This design was run with a modified .lib file in place of the original IHP SG13G2 PDK's. Gate delays, capacitances and power were changed (see the excerpt below), so these are not the results of the original IHP SG13G2. The PDK's .lef, .gds and wire RC files are unchanged.

**src/rtl/scroll_msg_display.sv**
```systemverilog
// Scrolling-message engine for multiplexed 7-segment displays: message buffer,
// blanked anode refresh, debounced manual stepping and timed auto-scroll.
module scroll_msg_display #(
  parameter int         NUM_DIGITS  = 4,
  parameter int         MSG_LEN     = 16,
  parameter int         REFRESH_DIV = 1024,
  parameter int         SCROLL_DIV  = 25_000_000,
  parameter int         DEB_CYCLES  = 500_000,
  parameter logic [5:0] BLANK       = 6'h3F,
  localparam int        OW          = (MSG_LEN > 1) ? $clog2(MSG_LEN) : 1
) (
  input  logic                  clk,
  input  logic                  reset,
  input  logic                  step_btn,
  input  logic                  auto_mode,
  input  logic                  dir,
  input  logic                  msg_we,
  input  logic [OW-1:0]         msg_addr,
  input  logic [5:0]            msg_data,
  output logic [NUM_DIGITS-1:0] an,
  output logic [5:0]            char,
  output logic [OW-1:0]         offset
);

  localparam int SW = $clog2(REFRESH_DIV);
  localparam int DW = $clog2(NUM_DIGITS);
  localparam int TW = $clog2(SCROLL_DIV);
  localparam int CW = (DEB_CYCLES > 1) ? $clog2(DEB_CYCLES) : 1;

  localparam logic [SW-1:0] SLOT_LAST = SW'(REFRESH_DIV - 1);
  localparam logic [DW-1:0] DIG_LAST  = DW'(NUM_DIGITS - 1);
  localparam logic [TW-1:0] SCR_LAST  = TW'(SCROLL_DIV - 1);
  localparam logic [CW-1:0] DEB_LAST  = CW'(DEB_CYCLES - 1);
  localparam logic [OW-1:0] OFF_LAST  = OW'(MSG_LEN - 1);
  localparam logic [OW:0]   LEN_W     = (OW+1)'(MSG_LEN);

  logic [SW-1:0] slot_q, slot_d;
  logic [DW-1:0] digit_q, digit_d;
  logic [5:0]    char_q, char_d;
  logic [5:0]    msg_q [MSG_LEN];
  logic [5:0]    msg_d [MSG_LEN];
  logic          sync1_q, sync2_q;
  logic          deb_q, deb_d, deb_prev_q;
  logic [CW-1:0] deb_cnt_q, deb_cnt_d;
  logic          auto_prev_q;
  logic [TW-1:0] scr_q, scr_d;
  logic [OW-1:0] offset_q, offset_d;

  logic [OW:0]   rd_sum;
  logic [OW-1:0] rd_idx;
  logic          step_pulse;
  logic          step;

  always_comb begin
    slot_d  = (slot_q == SLOT_LAST) ? '0 : slot_q + SW'(1);
    digit_d = digit_q;
    if (slot_q == SLOT_LAST) begin
      digit_d = (digit_q == DIG_LAST) ? '0 : digit_q + DW'(1);
    end

    // Leftmost digit (highest index) shows msg[offset]; the sum never reaches 2*MSG_LEN.
    rd_sum = {1'b0, offset_q} + (OW+1)'(NUM_DIGITS - 1) - (OW+1)'(digit_q);
    rd_idx = (rd_sum >= LEN_W) ? OW'(rd_sum - LEN_W) : OW'(rd_sum);

    char_d = char_q;
    if (slot_q == '0) begin
      char_d = msg_q[rd_idx];
    end

    msg_d = msg_q;
    if (msg_we && ({1'b0, msg_addr} < LEN_W)) begin
      msg_d[msg_addr] = msg_data;
    end

    an = '1;
    if ((slot_q != '0) && (slot_q != SLOT_LAST)) begin
      an[digit_q] = 1'b0;
    end

    deb_d     = deb_q;
    deb_cnt_d = '0;
    if (sync2_q != deb_q) begin
      if (deb_cnt_q == DEB_LAST) begin
        deb_d = ~deb_q;
      end else begin
        deb_cnt_d = deb_cnt_q + CW'(1);
      end
    end
    step_pulse = deb_q & ~deb_prev_q;

    // A mode change restarts the scroll timer and swallows any step in that cycle.
    step  = 1'b0;
    scr_d = '0;
    if (auto_mode == auto_prev_q) begin
      if (auto_mode) begin
        if (scr_q == SCR_LAST) begin
          step = 1'b1;
        end else begin
          scr_d = scr_q + TW'(1);
        end
      end else begin
        step = step_pulse;
      end
    end

    offset_d = offset_q;
    if (step) begin
      if (dir) begin
        offset_d = (offset_q == '0) ? OFF_LAST : offset_q - OW'(1);
      end else begin
        offset_d = (offset_q == OFF_LAST) ? '0 : offset_q + OW'(1);
      end
    end
  end

  always_ff @(posedge clk or posedge reset) begin
    if (reset) begin
      slot_q      <= '0;
      digit_q     <= '0;
      char_q      <= BLANK;
      for (int i = 0; i < MSG_LEN; i++) begin
        msg_q[i] <= BLANK;
      end
      sync1_q     <= 1'b0;
      sync2_q     <= 1'b0;
      deb_q       <= 1'b0;
      deb_prev_q  <= 1'b0;
      deb_cnt_q   <= '0;
      auto_prev_q <= 1'b0;
      scr_q       <= '0;
      offset_q    <= '0;
    end else begin
      slot_q      <= slot_d;
      digit_q     <= digit_d;
      char_q      <= char_d;
      msg_q       <= msg_d;
      sync1_q     <= step_btn;
      sync2_q     <= sync1_q;
      deb_q       <= deb_d;
      deb_prev_q  <= deb_q;
      deb_cnt_q   <= deb_cnt_d;
      auto_prev_q <= auto_mode;
      scr_q       <= scr_d;
      offset_q    <= offset_d;
    end
  end

  assign char   = char_q;
  assign offset = offset_q;

endmodule

```
**config.mk**
```make
export PLATFORM = ihp-sg13g2
export DESIGN_NAME = scroll_msg_display
export DESIGN_NICKNAME = d
export VERILOG_FILES = /design/src/rtl/scroll_msg_display.sv
export SDC_FILE = /design/constraint.sdc
export NUM_CORES = 1
export LEC_CHECK = 0
export BUFFER_PORTS_ARGS = -buffer_cell sg13g2_buf_2
export CAP_MARGIN = 5
export CORE_MARGIN = 25
export CORE_UTILIZATION = 45
export CTS_BUF_LIST = sg13g2_buf_4
export CTS_CLUSTER_DIAMETER = 200
export CTS_CLUSTER_SIZE = 4
export DETAILED_ROUTE_END_ITERATION = 16
export GPL_ROUTABILITY_DRIVEN = 0
export LIB_FILES = /design/modified/sg13g2_stdcell_typ_1p20V_25C.lib
export PLACE_DENSITY = 0.62
export SLEW_MARGIN = 5
export SYNTH_ARGS = -nofsm -noshare
export SYNTH_HDL_FRONTEND = slang
export SYNTH_SLANG_ARGS = --single-unit
```
**constraint.sdc**
```tcl
create_clock -name clk -period 4.2 [get_ports clk]
set_input_delay 0.84 -clock clk [delete_from_list [all_inputs] [get_ports clk]]
set_output_delay 0.84 -clock clk [all_outputs]
set_load 0.02 [all_outputs]
```
**ihp-sg13g2_excerpts/config.mk**
```make
# Excerpt of ihp-sg13g2/config.mk
# The design's config.mk overrides what is set with ?=.
export DONT_USE_CELLS += \
sg13g2_lgcp_1 \
sg13g2_sighold \
sg13g2_slgcp_1 \
sg13g2_dfrbp_2
export IO_PLACER_V ?= Metal2
export IO_PLACER_H ?= Metal3
export MIN_ROUTING_LAYER    ?= Metal2
export MAX_ROUTING_LAYER    ?= Metal5
```
**ihp-sg13g2_excerpts/tech.lef**
```lef
# Excerpt of ihp-sg13g2/lef/sg13g2_tech.lef
LAYER Metal2
  TYPE ROUTING ;
  DIRECTION VERTICAL ;
  PITCH 0.48 ;
  WIDTH 0.20 ;
END Metal2
LAYER Metal3
  TYPE ROUTING ;
  DIRECTION HORIZONTAL ;
  PITCH 0.42 ;
  WIDTH 0.20 ;
END Metal3
LAYER Metal4
  TYPE ROUTING ;
  DIRECTION VERTICAL ;
  PITCH 0.48 ;
  WIDTH 0.20 ;
END Metal4
LAYER Metal5
  TYPE ROUTING ;
  DIRECTION HORIZONTAL ;
  PITCH 0.42 ;
  WIDTH 0.20 ;
END Metal5
# Excerpt of ihp-sg13g2/lef/sg13g2_stdcell.lef
SITE CoreSite
  CLASS CORE ;
  SIZE 0.48 BY 3.78 ;
END CoreSite
```
**ihp-sg13g2_excerpts/setRC.tcl**
```tcl
# Excerpt of ihp-sg13g2/setRC.tcl
# kohm/um and pF/um, for estimates until the routed wires are extracted.
set_layer_rc -layer Metal2 -resistance 2.53519E-03 -capacitance 1.69121E-04
set_layer_rc -layer Metal3 -resistance 1.54329E-03 -capacitance 1.82832E-04
set_layer_rc -layer Metal4 -resistance 6.31424E-04 -capacitance 1.66454E-04
set_layer_rc -layer Metal5 -resistance 6.84051E-04 -capacitance 8.57431E-05
set_wire_rc -signal -resistance 2.07259E-03 -capacitance 1.73072E-04
set_wire_rc -clock -resistance 2.48603E-03 -capacitance 1.44812E-04
```
**ihp-sg13g2_excerpts/modified/cells.lib**
```liberty
/* Modified .lib (not the original IHP SG13G2 values) */
/* Excerpt of the modified library that the flow read. It holds, for a selection of cell families,
   the type with the most total area after synthesis of run 1. Some cells of the worst setup path
   after layout of run 1 are included. Delay tables are given for some arcs of that path, cut to the
   rows and columns near its slews and loads. The other tables are samples, cut to their first index
   points. Other cells, attributes and tables are omitted. */
/* /design/modified/sg13g2_stdcell_typ_1p20V_25C.lib (modified) */
library (sg13g2_stdcell_typ_1p20V_25C) {
  delay_model : table_lookup;
  capacitive_load_unit (1,pf);
  leakage_power_unit : "1pW";
  time_unit : "1ns";
  voltage_unit : "1V";
  input_threshold_pct_fall : 50;
  input_threshold_pct_rise : 50;
  nom_voltage : 1.2;
  output_threshold_pct_fall : 50;
  output_threshold_pct_rise : 50;
  slew_lower_threshold_pct_fall : 20;
  slew_lower_threshold_pct_rise : 20;
  slew_upper_threshold_pct_fall : 80;
  slew_upper_threshold_pct_rise : 80;
  power_lut_template (POWER_7x7ds1) {
    variable_1 : input_transition_time;
    variable_2 : total_output_net_capacitance;
  }
  lu_table_template (TIMING_DELAY_7x7ds1) {
    variable_1 : input_net_transition;
    variable_2 : total_output_net_capacitance;
  }
  power_lut_template (passive_POWER_7x1ds1) {
    variable_1 : input_transition_time;
  }
  cell (sg13g2_a21oi_1) {
    area : 9.072;
    cell_leakage_power : 108.753;
    pin (Y) {
      direction : "output";
      function : "!((A1*A2)+B1)";
      timing () {
        related_pin : "A1";
        timing_sense : negative_unate;
        timing_type : combinational;
        cell_rise (TIMING_DELAY_7x7ds1) {
          index_1 ("0.0186, 0.0966, 0.174");
          index_2 ("0.001, 0.0234");
          values ( \
            "0.0337753, 0.128666", \
            "0.0523064, 0.152037", \
            "0.0624504, 0.171685" \
          );
        }
      }
    }
    pin (A1) {
      direction : "input";
      capacitance : 0.00346601;
    }
    pin (A2) {
      direction : "input";
      capacitance : 0.00350691;
    }
    pin (B1) {
      direction : "input";
      capacitance : 0.00331003;
    }
  }
  cell (sg13g2_and4_1) {
    area : 14.5152;
    cell_leakage_power : 106.336;
    pin (X) {
      direction : "output";
      function : "(A*B*C*D)";
      timing () {
        related_pin : "A";
        timing_sense : positive_unate;
        timing_type : combinational;
        cell_rise (TIMING_DELAY_7x7ds1) {
          index_1 ("0.0186, 0.0966, 0.174");
          index_2 ("0.001, 0.0234");
          values ( \
            "0.0796481, 0.137655", \
            "0.100702, 0.159189", \
            "0.117897, 0.177026" \
          );
        }
      }
    }
    pin (A) {
      direction : "input";
      capacitance : 0.00222758;
    }
    pin (B) {
      direction : "input";
      capacitance : 0.00234604;
    }
    pin (C) {
      direction : "input";
      capacitance : 0.00234172;
    }
    pin (D) {
      direction : "input";
      capacitance : 0.0023492;
    }
  }
  cell (sg13g2_buf_1) {
    area : 7.2576;
    cell_leakage_power : 125.761;
    pin (X) {
      direction : "output";
      function : "A";
    }
    pin (A) {
      direction : "input";
      capacitance : 0.00230866;
    }
  }
  cell (sg13g2_buf_2) {
    area : 9.072;
    pin (X) {
      direction : "output";
      function : "A";
      timing () {
        related_pin : "A";
        timing_sense : positive_unate;
        timing_type : combinational;
        cell_rise (TIMING_DELAY_7x7ds1) {
          index_1 ("0.0186, 0.0966, 0.174");
          index_2 ("0.001, 0.0468");
          values ( \
            "0.0616751, 0.138822", \
            "0.102859, 0.181195", \
            "0.129506, 0.209472" \
          );
        }
      }
    }
    pin (A) {
      direction : "input";
      capacitance : 0.00267165;
    }
  }
  cell (sg13g2_dfrbpq_1) {
    area : 48.9888;
    cell_leakage_power : 643.25;
    pin (Q) {
      direction : "output";
      function : "IQ";
      timing () {
        related_pin : "CLK";
        timing_sense : non_unate;
        timing_type : rising_edge;
        cell_fall (TIMING_DELAY_7x7ds1) {
          index_1 ("0.0186, 0.0966");
          index_2 ("0.0234, 0.039");
          values ( \
            "0.200753, 0.233982", \
            "0.236979, 0.270339" \
          );
        }
      }
    }
    pin (CLK) {
      direction : "input";
      capacitance : 0.00296356;
      internal_power () {
        rise_power (passive_POWER_7x1ds1) {
          index_1 ("0.0186, 0.0966, 0.174");
          values ( \
            "0.0206575, 0.0199351, 0.0199845" \
          );
        }
      }
    }
    pin (D) {
      direction : "input";
      capacitance : 0.00151899;
    }
    pin (RESET_B) {
      direction : "input";
      capacitance : 0.00544273;
    }
    ff (IQ,IQN) {
      clear : "RESET_B'";
      clocked_on : "CLK";
      next_state : "D";
    }
  }
  cell (sg13g2_inv_1) {
    area : 5.4432;
    cell_leakage_power : 74.9738;
    pin (Y) {
      direction : "output";
      function : "!(A)";
      timing () {
        related_pin : "A";
        timing_sense : negative_unate;
        timing_type : combinational;
        cell_rise (TIMING_DELAY_7x7ds1) {
          index_1 ("0.174, 0.3294");
          index_2 ("0.0234, 0.039");
          values ( \
            "0.127214, 0.166877", \
            "0.168339, 0.218367" \
          );
        }
      }
    }
    pin (A) {
      direction : "input";
      capacitance : 0.00318287;
    }
  }
  cell (sg13g2_mux4_1) {
    area : 38.1024;
    cell_leakage_power : 451.026;
    pin (X) {
      direction : "output";
      function : "(A0*(!S0*!S1))+(A1*(S0*!S1))+(A2*(!S0*S1))+(A3*(S0*S1))";
      timing () {
        related_pin : "A0";
        timing_sense : positive_unate;
        timing_type : combinational;
        cell_rise (TIMING_DELAY_7x7ds1) {
          index_1 ("0.0186, 0.0966, 0.174");
          index_2 ("0.001, 0.0234, 0.039");
          values ( \
            "0.109994, 0.17374, 0.209714", \
            "0.136357, 0.20021, 0.236198", \
            "0.158402, 0.223014, 0.259018" \
          );
        }
      }
      internal_power () {
        related_pin : "S1";
        rise_power (POWER_7x7ds1) {
          index_1 ("0.0186, 0.0966");
          index_2 ("0.001, 0.0234, 0.039");
          values ( \
            "0.0137575, 0.014311, 0.0143955", \
            "0.0143003, 0.0149707, 0.0150147" \
          );
        }
      }
    }
    pin (A0) {
      direction : "input";
      capacitance : 0.00264328;
    }
    pin (A1) {
      direction : "input";
      capacitance : 0.00262175;
    }
    pin (A2) {
      direction : "input";
      capacitance : 0.002642;
    }
    pin (A3) {
      direction : "input";
      capacitance : 0.00270067;
    }
    pin (S0) {
      direction : "input";
      capacitance : 0.00783634;
    }
    pin (S1) {
      direction : "input";
      capacitance : 0.00476715;
    }
  }
  cell (sg13g2_nand2_1) {
    area : 7.2576;
    cell_leakage_power : 63.3716;
    pin (Y) {
      direction : "output";
      function : "!(A*B)";
      timing () {
        related_pin : "B";
        timing_sense : negative_unate;
        timing_type : combinational;
        cell_rise (TIMING_DELAY_7x7ds1) {
          index_1 ("0.0186, 0.0966");
          index_2 ("0.001, 0.0234, 0.039");
          values ( \
            "0.0278031, 0.0947488, 0.140213", \
            "0.0548484, 0.140147, 0.186914" \
          );
        }
      }
    }
    pin (A) {
      direction : "input";
      capacitance : 0.00360741;
    }
    pin (B) {
      direction : "input";
      capacitance : 0.00372265;
    }
  }
  cell (sg13g2_nand3_1) {
    area : 9.072;
    pin (Y) {
      direction : "output";
      function : "!(A*B*C)";
      timing () {
        related_pin : "B";
        timing_sense : negative_unate;
        timing_type : combinational;
        cell_fall (TIMING_DELAY_7x7ds1) {
          index_1 ("0.0966, 0.174, 0.3294");
          index_2 ("0.001, 0.0234, 0.039");
          values ( \
            "0.0832659, 0.234218, 0.332362", \
            "0.101259, 0.267342, 0.367199", \
            "0.125519, 0.323953, 0.431564" \
          );
        }
      }
    }
    pin (A) {
      direction : "input";
      capacitance : 0.00359971;
    }
    pin (B) {
      direction : "input";
      capacitance : 0.00376186;
    }
    pin (C) {
      direction : "input";
      capacitance : 0.00372396;
    }
  }
  cell (sg13g2_nor2_1) {
    area : 7.2576;
    cell_leakage_power : 75.4604;
    pin (Y) {
      direction : "output";
      function : "!(A+B)";
      timing () {
        related_pin : "B";
        timing_sense : negative_unate;
        timing_type : combinational;
        cell_fall (TIMING_DELAY_7x7ds1) {
          index_1 ("0.0186, 0.0966, 0.174");
          index_2 ("0.001, 0.0234");
          values ( \
            "0.0217193, 0.0730032", \
            "0.0427645, 0.118583", \
            "0.0539982, 0.152615" \
          );
        }
      }
    }
    pin (A) {
      direction : "input";
      capacitance : 0.00322312;
    }
    pin (B) {
      direction : "input";
      capacitance : 0.0030942;
    }
  }
  cell (sg13g2_o21ai_1) {
    area : 9.072;
    cell_leakage_power : 131.706;
    pin (Y) {
      direction : "output";
      function : "!((A1+A2)*B1)";
      timing () {
        related_pin : "A1";
        timing_sense : negative_unate;
        timing_type : combinational;
        cell_rise (TIMING_DELAY_7x7ds1) {
          index_1 ("0.0186, 0.0966");
          index_2 ("0.001, 0.0234, 0.039");
          values ( \
            "0.0507995, 0.169957, 0.251548", \
            "0.0724647, 0.194584, 0.276391" \
          );
        }
      }
      internal_power () {
        related_pin : "B1";
        rise_power (POWER_7x7ds1) {
          index_1 ("0.0186, 0.0966, 0.174");
          index_2 ("0.001, 0.0234");
          values ( \
            "0.00338323, 0.0044092", \
            "0.00307685, 0.00393768", \
            "0.00337306, 0.0036487" \
          );
        }
      }
    }
    pin (A1) {
      direction : "input";
      capacitance : 0.00367499;
    }
    pin (A2) {
      direction : "input";
      capacitance : 0.00364125;
    }
    pin (B1) {
      direction : "input";
      capacitance : 0.0034985;
    }
  }
  cell (sg13g2_or2_1) {
    area : 9.072;
    cell_leakage_power : 96.5118;
    pin (X) {
      direction : "output";
      function : "(A+B)";
      timing () {
        related_pin : "A";
        timing_sense : positive_unate;
        timing_type : combinational;
        cell_rise (TIMING_DELAY_7x7ds1) {
          index_1 ("0.0966, 0.174, 0.3294");
          index_2 ("0.001, 0.0234");
          values ( \
            "0.110366, 0.188833", \
            "0.138646, 0.21814", \
            "0.179582, 0.261312" \
          );
        }
      }
    }
    pin (A) {
      direction : "input";
      capacitance : 0.00330813;
    }
    pin (B) {
      direction : "input";
      capacitance : 0.00307814;
    }
  }
  cell (sg13g2_xnor2_1) {
    area : 14.5152;
    cell_leakage_power : 146.075;
    pin (Y) {
      direction : "output";
      function : "!(A^B)";
      timing () {
        related_pin : "A";
        timing_sense : non_unate;
        timing_type : combinational;
        cell_rise (TIMING_DELAY_7x7ds1) {
          index_1 ("0.0186, 0.0966");
          index_2 ("0.001, 0.0234, 0.039");
          values ( \
            "0.0473246, 0.162181, 0.240422", \
            "0.0712859, 0.190167, 0.268725" \
          );
        }
      }
    }
    pin (A) {
      direction : "input";
      capacitance : 0.00573423;
    }
    pin (B) {
      direction : "input";
      capacitance : 0.00519008;
    }
  }
}
```
# results with the modified .lib
## Word level (Yosys, flattened, before mapping)

Index checks and enable logic that the tools add are counted.

- Output and inout port bits: 14
- Bits in registers: 167
- Word-level logic and storage cells: 86
- Input bits: 16

- Magnitude comparators: 6
- Equality and inequality tests: 8
- Reduce and logical (&&, ||, !) cells: 7
- $add $sub $neg: 9
- Multiplexer cells: 23
- Bitwise gates (word level): 6

Operators by type and width:

| operator | count |
|---|---|
| $bwmux 96 | 1 |
| $mux 25 | 3 |
| $mux 19 | 2 |
| $add 25x1->25 const B | 1 |
| $eq 25x25->1 const B | 1 |
| $bmux 6 s4 | 1 |
| $demux 6 s4 | 1 |
| $mux 4 | 5 |
| $add 19x1->19 const B | 1 |
| $eq 19x19->1 const B | 1 |
| $mux 6 | 3 |
| $ge 5x5->1 const B | 3 |
| $add 10x1->10 const B | 1 |
| $eq 10x10->1 const B | 1 |
| $logic_not 10->1 | 1 |
| $mux 10 | 1 |
| $ne 10x10->1 const B | 1 |
| $not 4->5 | 2 |
| $reduce_bool 10->1 | 1 |
| $sub 4x1->4 const B | 2 |
| $add 4x2->5 const B | 1 |
| $lt 5x1->1 const B | 1 |
| $sub 5x2->5 | 1 |
| $add 4x1->4 const B | 1 |
| 16 further kinds | 22 |

## Depth between registers and ports, before layout

Gate-level depths: netlist of run 1.

- Depth after elaboration: 8
- Gate-level depth with buffers: 10
- Depth with buffers taken out: 7

## Worst setup path after synthesis of run 1

OpenSTA, ideal clock, no wires.

- Kind: register to output
- From: register slot_q[0]
- To: output port an[0]
- Arrival: 1164 ps
- Cell stages (with the launch flop): 10
- Path buffers: 2
- Setup slack: 2196 ps
- Required time: 3360 ps
- Cells stage by stage: dfrbpq_1 -> buf_1 -> and4_1 -> buf_1 -> nand4_1 -> nor2_1 -> and3_1 -> or2_1 -> nor2_1 -> nand2b_1

- Word-level cells in the longest chain between the ends: 3
- Elaborated cells between the ends (all ways): 4
- Classes of those cells: eq/ne (1); mux (1); reduce/logical (2)

Ends and longest elaborated chain:

| what | RTL line | source |
|---|---|---|
| start: declaration | 37 | `logic [SW-1:0] slot_q, slot_d;` |
| start signal: assignment | 133 | `slot_q <= slot_d;` |
| $ne 10x10->1 or $reduce_bool 10->1 (tied branches) | 76 | `if ((slot_q != '0) && (slot_q != SLOT_LAST)) begin` |
| $logic_and 1x1->1 * | 76 |  |
| $mux 4 * | 76 |  |
| end: declaration | 20 | `output logic [NUM_DIGITS-1:0] an,` |

Mark *: on every way between the ends. The rest lies on a longest branch, timed or not.

## Final worst setup path of run 1

- From: register slot_q[1]
- To: output port an[1]

Same word-level chain as after synthesis.

## Cells and area after synthesis of run 1, for the excerpt's cell types

Cells by type:

| cell type | count | area (um2) |
|---|---|---|
| dfrbpq_1 | 167 | 8181.1 |
| mux4_1 | 24 | 914.5 |
| o21ai_1 | 80 | 725.8 |
| nand2_1 | 95 | 689.5 |
| nor2_1 | 75 | 544.3 |
| xnor2_1 | 33 | 479.0 |
| buf_1 | 45 | 326.6 |
| a21oi_1 | 30 | 272.2 |
| nand3_1 | 24 | 217.7 |
| inv_1 | 28 | 152.4 |
| and4_1 | 6 | 87.1 |
| buf_2 | 7 | 63.5 |
| or2_1 | 2 | 18.1 |
| other types (17) | 116 | 1400.3 |
| total | 732 | 14072.0 |

## Worst setup path after layout of run 1, arc by arc

Loads are pin plus wire capacitance. Wire resistance can move a delay away from a plain table lookup.

- Kind: register to output
- Clock arrival at the launching flip-flop: 0.4441 ns

Arcs:

| cell type | pins | edges | wire delay to the input (ns) | input slew (ns) | output load (pF) | cell delay (ns) | arrival at the output (ns) |
|---|---|---|---|---|---|---|---|
| dfrbpq_1 | CLK->Q | rise->fall | 0.0000 | 0.0435 | 0.0236 | 0.2124 | 0.6566 |
| nor4_1 | B->Y | fall->rise | 0.0004 | 0.0750 | 0.0057 | 0.1830 | 0.8399 |
| nand3_1 | B->Y | rise->fall | 0.0000 | 0.1547 | 0.0315 | 0.3101 | 1.1500 |
| inv_1 | A->Y | fall->rise | 0.0003 | 0.2919 | 0.0388 | 0.2048 | 1.3552 |
| or2_1 | A->X | rise->rise | 0.0002 | 0.1634 | 0.0104 | 0.1679 | 1.5234 |
| nor2_1 | B->Y | rise->fall | 0.0002 | 0.0637 | 0.0096 | 0.0591 | 1.5826 |
| nand2_1 | B->Y | fall->rise | 0.0001 | 0.0629 | 0.0033 | 0.0510 | 1.6337 |
| buf_2 | A->X | rise->rise | 0.0000 | 0.0503 | 0.0257 | 0.1200 | 1.7538 |

- Arrival: 1.7542 ns
- Required time: 3.3600 ns
- Setup slack: 1.6058 ns

# results with the modified .lib
==> results.yml, run 1 <==
status:
  status: "finished with violations"
  violations: "max-fanout violations"
sta:
  hold_viol: 0
  skew_ps: 15.62
  worst_pin_slew_ps: 433.8
  period_share: 0.6177
  tns_ps: 0
  clock.fmax_mhz: 385.5
  max-slew-margin-rel: 0.8270
  drv_fanout: 1
  finalSetupViolations: 0
  grt_setup_unrepaired: "false"
  post-route-min-period_ps: 2594
  drv_slew: 0
worst_setup_path:
  cp_max_fo: 7
  critPathLaunchType: "register"
  slowest_delay_ps: 310
  crit_arrival_ps: 1750
  cp_slowest_cell: "nand3_1"
  reg2reg_setup_slack_ps: 1990
  critPathKind: "register to output pin"
  path_cells: "nor4_1, nand3_1, inv_1, or2_1, nor2_1, nand2_1, buf_2"
  cp_num_buf_inv: 2
  path_delay_family: "simple AND/OR/NAND/NOR gates"
  crit_path_end_kind: "output pin"
  required_ps: 3360
floorplan:
  die_h_um: 226.8
  start_util: 0.4594
  core-area_mm2: 0.03063
  nWellTaps: 0
  ios: 30
  dieArea_mm2: 0.05146
  core.rowCount: 46
  dieWidth_um: 226.8
detailed_routing:
  final_antenna_net_count: 0
  drc: 0
  routed_via_density: 6.623
  drtIter0Drc: 276
  wl_per_cell_um: 27.90
  wl_mm: 23.08
  vias: 5477
  drtPass1Iterations: 6
grt:
  antenna_found_initial: 0
  overflow: 0
  grtUsageTotal: 0.06150
  grt_max_degree: 17
  grt_first_pass_wirelength_mm: 37.35
  grt_pass1_vias: 5764
cells_and_area:
  final_cells: 827
  syn2layout_area_growth_pct: 7.542
  final-seq-area_mm2: 0.008181
  fillCellCount: 1739
  multiInputGateArea_mm2: 0.005325
  antenna_cells: 0
  nets: 838
  layout-drive-gt1-share: 0.1016
  layout_common_cells: "dfrbpq_1, nand2_1, o21ai_1, nor2_1, buf_1"
  final_common_cell: "dfrbpq_1"
placed_design:
  placed_cells: 771
  dp_hpwl_mm: 17.44
  io_buffers: 29
job:
  maxCapViolations: 0
logic_synthesis:
  synth_area_leader_cell: "dfrbpq_1"
  synth.distinct_cells: 30
  synth_area_leaders: "dfrbpq_1, mux4_1, o21ai_1"
  netlist_area_mm2: 0.01407
  yosysWarnings: 1
  synth.avg_cell_area_um2: 19.22
  synth_cells: 732
  ys_ff_latch: 167
  yosysTopAreaCellShare: 0.5814
  synth_nets: 748
  seq_area_frac_synth: 0.5814
hold_path:
  holdCritPathClass: "register to register"
clocking:
  numCtsBuffers: 49
  cts_resized: 0
  path_clk_slew_ps: 50
  cts-root-buf: "buf_4"
  cts_hold_buf: 0
  clock_sinks: 167
  clkLatencyLatePin_ps: 460
  cts_tree: "built"
  clock_path_buffers: 3
  postCtsSetupBuffers: 0
  htreeDepth: 5
power:
  p_leak_nw: 1032
  ir_drop_mv: 4.387
  power_density_mw_per_mm2: 395.0
-- metal layers --
| layer | track usage | up-vias | share of wire | wire (µm) |
|---|---|---|---|---|
| Metal1 | - | 2829 | - | - |
| Metal2 | 0.1551 | 2579 | 0.54 | 12500 |
| Metal3 | 0.09697 | 69 | 0.44 | 10230 |
| Metal4 | 0 | 0 | 0.015 | 348 |
| Metal5 | 0 | - | 0 | 0 |
-- registers in the layout, summed over array words and instances (netlist names) --
| register | cells |
|---|---|
| auto_prev_q | 1 |
| char | 6 |
| deb_cnt_q | 19 |
| deb_prev_q | 1 |
| deb_q | 1 |
| digit_q | 2 |
| msg_q | 96 |
| offset | 4 |
| scr_q | 25 |
| slot_q | 10 |
| sync1_q | 1 |
| sync2_q | 1 |
-- path summary, 6_finish.rpt --
check / startpoint / endpoint / cells past startpoint
min in group asynchronous: reset / msg_q[56] / 2
worst min register to register: sync1_q / sync2_q / 0
worst max register to register: digit_q[1] / char[0] / 10
max in group asynchronous: reset / msg_q[63] / 7
worst min-delay path: sync1_q / sync2_q / 0
worst max-delay path: slot_q[1] / an[1] / 7
-- synth_stat cells --
cell type and instances:
buf_1 45, o21ai_1 80, nor2_1 75, and3_1 3, nor4_1 9, xor2_1 28, or3_1 1, nor3_1 5
nand3_1 24, nor4_2 1, or2_1 2, nor2b_1 9, nand3b_1 1, inv_1 28, nand4_1 15, xnor2_1 33
nand2b_1 10, a22oi_1 12, and2_1 6, a21o_1 6, mux4_1 24, mux2_1 6, and4_1 6, buf_2 7
dfrbpq_1 167, nor2_2 2, or4_1 1, buf_8 1, a21oi_1 30, nand2_1 95
-- cells by family (layout without fill, tap and decap cells) --
| kind of cell | after synthesis | after routing | synth area share |
|---|---|---|---|
| AND/OR/NAND/NOR | 265 | 265 | 0.1572 |
| multiplexers | 30 | 30 | 0.07272 |
| AO/OA/AOI/OAI | 128 | 128 | 0.08558 |
| XOR/XNOR | 61 | 61 | 0.06292 |
| buffers and inverters | 81 | 176 | 0.04023 |
| flip-flops | 167 | 167 | 0.5814 |
-- stage by stage --
stage	instance area, µm²	setup slack, ps	util	power (W)	hold slack (ps)
after CTS	15130	1554	0.4941	0.005991	189.3
final	15130	1606	0.4941	0.005977	190.6
after global placement	14380	1982	0.4696	0.004980	182.2
after global routing	15130	1380	0.4941	0.006105	207.3
after detailed placement	14380	1933	0.4696	0.004991	178.3
after floorplan	14070	770.5	-	0.004913	176.4
-- area by class of cell --
class / count / share of cell area
sequential: 167 / 0.5406
multi-input combinational: 484 / 0.3519
timing repair buffer: 92 / 0.04796
clock buffer: 49 / 0.04700
inverter: 28 / 0.01007
clock inverter: 7 / 0.002518
-- report_power, final --
group / internal [W] / switching [W] / total, W
Combinational: 0.000236 / 0.000154 / 0.000390
Clock: 0.000638 / 0.000401 / 0.00104
Sequential: 0.00447 / 0.0000797 / 0.00455
No activity file was read; power rests on OpenSTA's default activity.
==> inputs of run 2 (changes only) <==
--- a/config.mk
+++ b/config.mk
@@ -15,7 +15,7 @@
 export DETAILED_ROUTE_END_ITERATION = 16
 export GPL_ROUTABILITY_DRIVEN = 0
 export LIB_FILES = /design/modified/sg13g2_stdcell_typ_1p20V_25C.lib
-export PLACE_DENSITY = 0.62
+export PLACE_DENSITY = 0.65
 export SLEW_MARGIN = 5
 export SYNTH_ARGS = -nofsm -noshare
 export SYNTH_HDL_FRONTEND = slang
==> constraint.sdc (replaced) <==
create_clock -name clk -period 2.32 [get_ports clk]
set_input_delay 0.464 -clock clk [delete_from_list [all_inputs] [get_ports clk]]
set_output_delay 0.464 -clock clk [all_outputs]
set_load 0.02 [all_outputs]
# results with the modified .lib
==> run 2 against run 1 <==
  * The flow still finishes with violations (max-fanout violations)
  * Clock skew rose by 1.3 ps
  * Core utilization grew 0.18 points
  * Clock power is 82% higher
  * First-iteration DRC count fell by 34%
  * Register-to-register slack worse by 1400 ps
  * Critical path depth up 1
  * Combinational power rose by 84%
  * Cell count is 0.85% higher
  * Hold slack worse by 90 ps
  * Largest power group unchanged
==> results.yml, run 2 (synthesis results as in run 1) <==
worst_setup_path:
  slowest_delay_ps: 230
  reg2reg_depth: 8
  required_ps: 1860
  critPathLaunchType: "register"
  cp_max_fo: 5
  cp_num_buf_inv: 1
  worst_r2r_startpoint: "digit_q[1]"
  critPathKind: "register to output pin"
  path_depth: 8
  r2r_end: "char[2]"
  crit_end: "an[1]"
  crit_path_end_kind: "output pin"
  reg2reg_setup_slack_ps: 640
  path_delay_family: "simple AND/OR/NAND/NOR gates"
  path_cells: "and4_1, nand4_1, nor2_2, and3_1, or2_1, nor2_1, nand2_1, buf_2"
  cp_slowest_cell: "dfrbpq_1"
  crit_start: "slot_q[1]"
  crit_arrival_ps: 1640
power:
  p_leak_nw: 1030
  ir_drop_mv: 9.339
  power_density_mw_per_mm2: 713.2
cells_and_area:
  fillCellCount: 1733
  layout-drive-gt1-share: 0.1031
  largest_reg_flops: 96
  final_common_cell: "dfrbpq_1"
  syn2layout_area_growth_pct: 7.943
  layout.cell_area.non_filler_mm2: 0.01519
  layout_common_cells: "dfrbpq_1, nand2_1, o21ai_1, nor2_1, buf_1"
  antenna_cells: 0
  regMostFlops: "msg_q"
  nets: 845
  reg_top3: "msg_q: 96 flops, scr_q: 25 flops, deb_cnt_q: 19 flops"
clocking:
  clock_sinks: 167
  htreeDepth: 5
  numCtsBuffers: 49
  cts_tree: "built"
  clkLatencyLatePin_ps: 460
  cts-root-buf: "buf_4"
  clock_path_buffers: 3
  path_clk_slew_ps: 40
  cts_hold_buf: 0
hold_path:
  holdCritPathClass: "input pin to register"
  hold_depth: 1
sta:
  hold_viol: 0
  setup_slack_ps: 219.9
  post-route-min-period_ps: 2100
  grt_setup_unrepaired: "false"
  drv_slew: 0
  tns_ps: 0
  worst_pin_slew_ps: 409.6
  clock.fmax_mhz: 476.2
  finalSetupViolations: 0
  skew_ps: 16.97
  max-slew-margin-rel: 0.8366
  drv_fanout: 1
  holdWs_ps: 100.7
  period_share: 0.9052
floorplan:
  dieArea_mm2: 0.05146
  ios: 30
  nWellTaps: 0
  dieWidth_um: 226.8
  start_util: 0.4594
  core.rowCount: 46
  core-area_mm2: 0.03063
  die_h_um: 226.8
grt:
  grt_max_degree: 17
  grtUsageTotal: 0.06234
  grt_first_pass_wirelength_mm: 37.56
  antenna_found_initial: 0
  overflow: 0
  grt_pass1_vias: 5730
detailed_routing:
  routed_via_density: 6.554
  drc: 0
  drtIter0Drc: 183
  wl_mm: 23.52
  dr_wl_metal3_mm: 10.48
  top_layer: "Metal4"
  drtPass1Iterations: 4
  final_antenna_net_count: 0
  wl_per_cell_um: 28.20
  metal2Wirelength_mm: 12.62
  vias: 5466
  metal4WireLength_um: 420
placed_design:
  io_buffers: 29
  place_area_mm2: 0.01443
  dp_hpwl_mm: 17.86
  dpl_worst_slack_ps: 553.1
status:
  status: "finished with violations"
  violations: "max-fanout violations"
job:
  maxCapViolations: 0
## run 2: changes by cell type in the layout (fill, tap and decap cells not counted), sizes merged
cell  delta
buf      +7
## run 2: how the worst min path moves through the flow
stage,startpoint,slack [ps],endpoint
4_1_cts,step_btn,80,sync1_q
3_5_place_dp,sync1_q,200,sync2_q
2_1_floorplan,sync1_q,180,sync2_q
3_3_place_gp,sync1_q,190,sync2_q
6_report,step_btn,100,sync1_q
5_1_grt,step_btn,40,sync1_q
## run 2: repair_timing
action | in CTS | in global routing
gates resized for setup | 0 | 1
setup buffers | 0 | 1
endpoints found under the setup margin | 0 | 4
## run 2: area by class of cell
| class | count | area [µm²] | share of cell area |
|---|---|---|---|
| clock buffers | 49 | 711.2 | 0.04682 |
| repair buffers | 99 | 776.6 | 0.05112 |
| multi-input cells | 484 | 5329 | 0.3508 |
| inverters | 28 | 154.2 | 0.01015 |
| clock inverters | 7 | 38.10 | 0.002508 |
| flip-flops and latches | 167 | 8181 | 0.5386 |
## run 2: layer usage
metal / global-route usage / vias up
Metal4: 0.0003407 / 0
Metal3: 0.09804 / 79
Metal5: 0 / -
Metal2: 0.1572 / 2534
Metal1: - / 2853
## run 2: per-stage QoR
step	util	power, W	instances
3_3_place_gp	0.4711	0.008998	777
2_1_floorplan	-	0.008861	732
4_1_cts	0.4956	0.01085	833
5_1_grt	0.4959	0.01106	834
6_report	0.4959	0.01083	834
3_5_place_dp	0.4711	0.009036	777
## run 2: power breakdown
| group | switching [W] | internal, W |
|---|---|---|
| Combinational | 0.000288 | 0.000429 |
| Sequential | 0.000137 | 0.00809 |
| Clock | 0.000737 | 0.00116 |
| Total | 0.00116 | 0.00967 |
## run 2: worst reg2reg max path, delay by kind of cell, from the launching register on
kind,cells,stage delay (ps)
muxes,1,200
AOI/OAI and AO/OA,4,300
and+or+nand+nor,1,260
buffers and inverters,1,240
DFF,1,280
xor gates and xnor gates,1,270
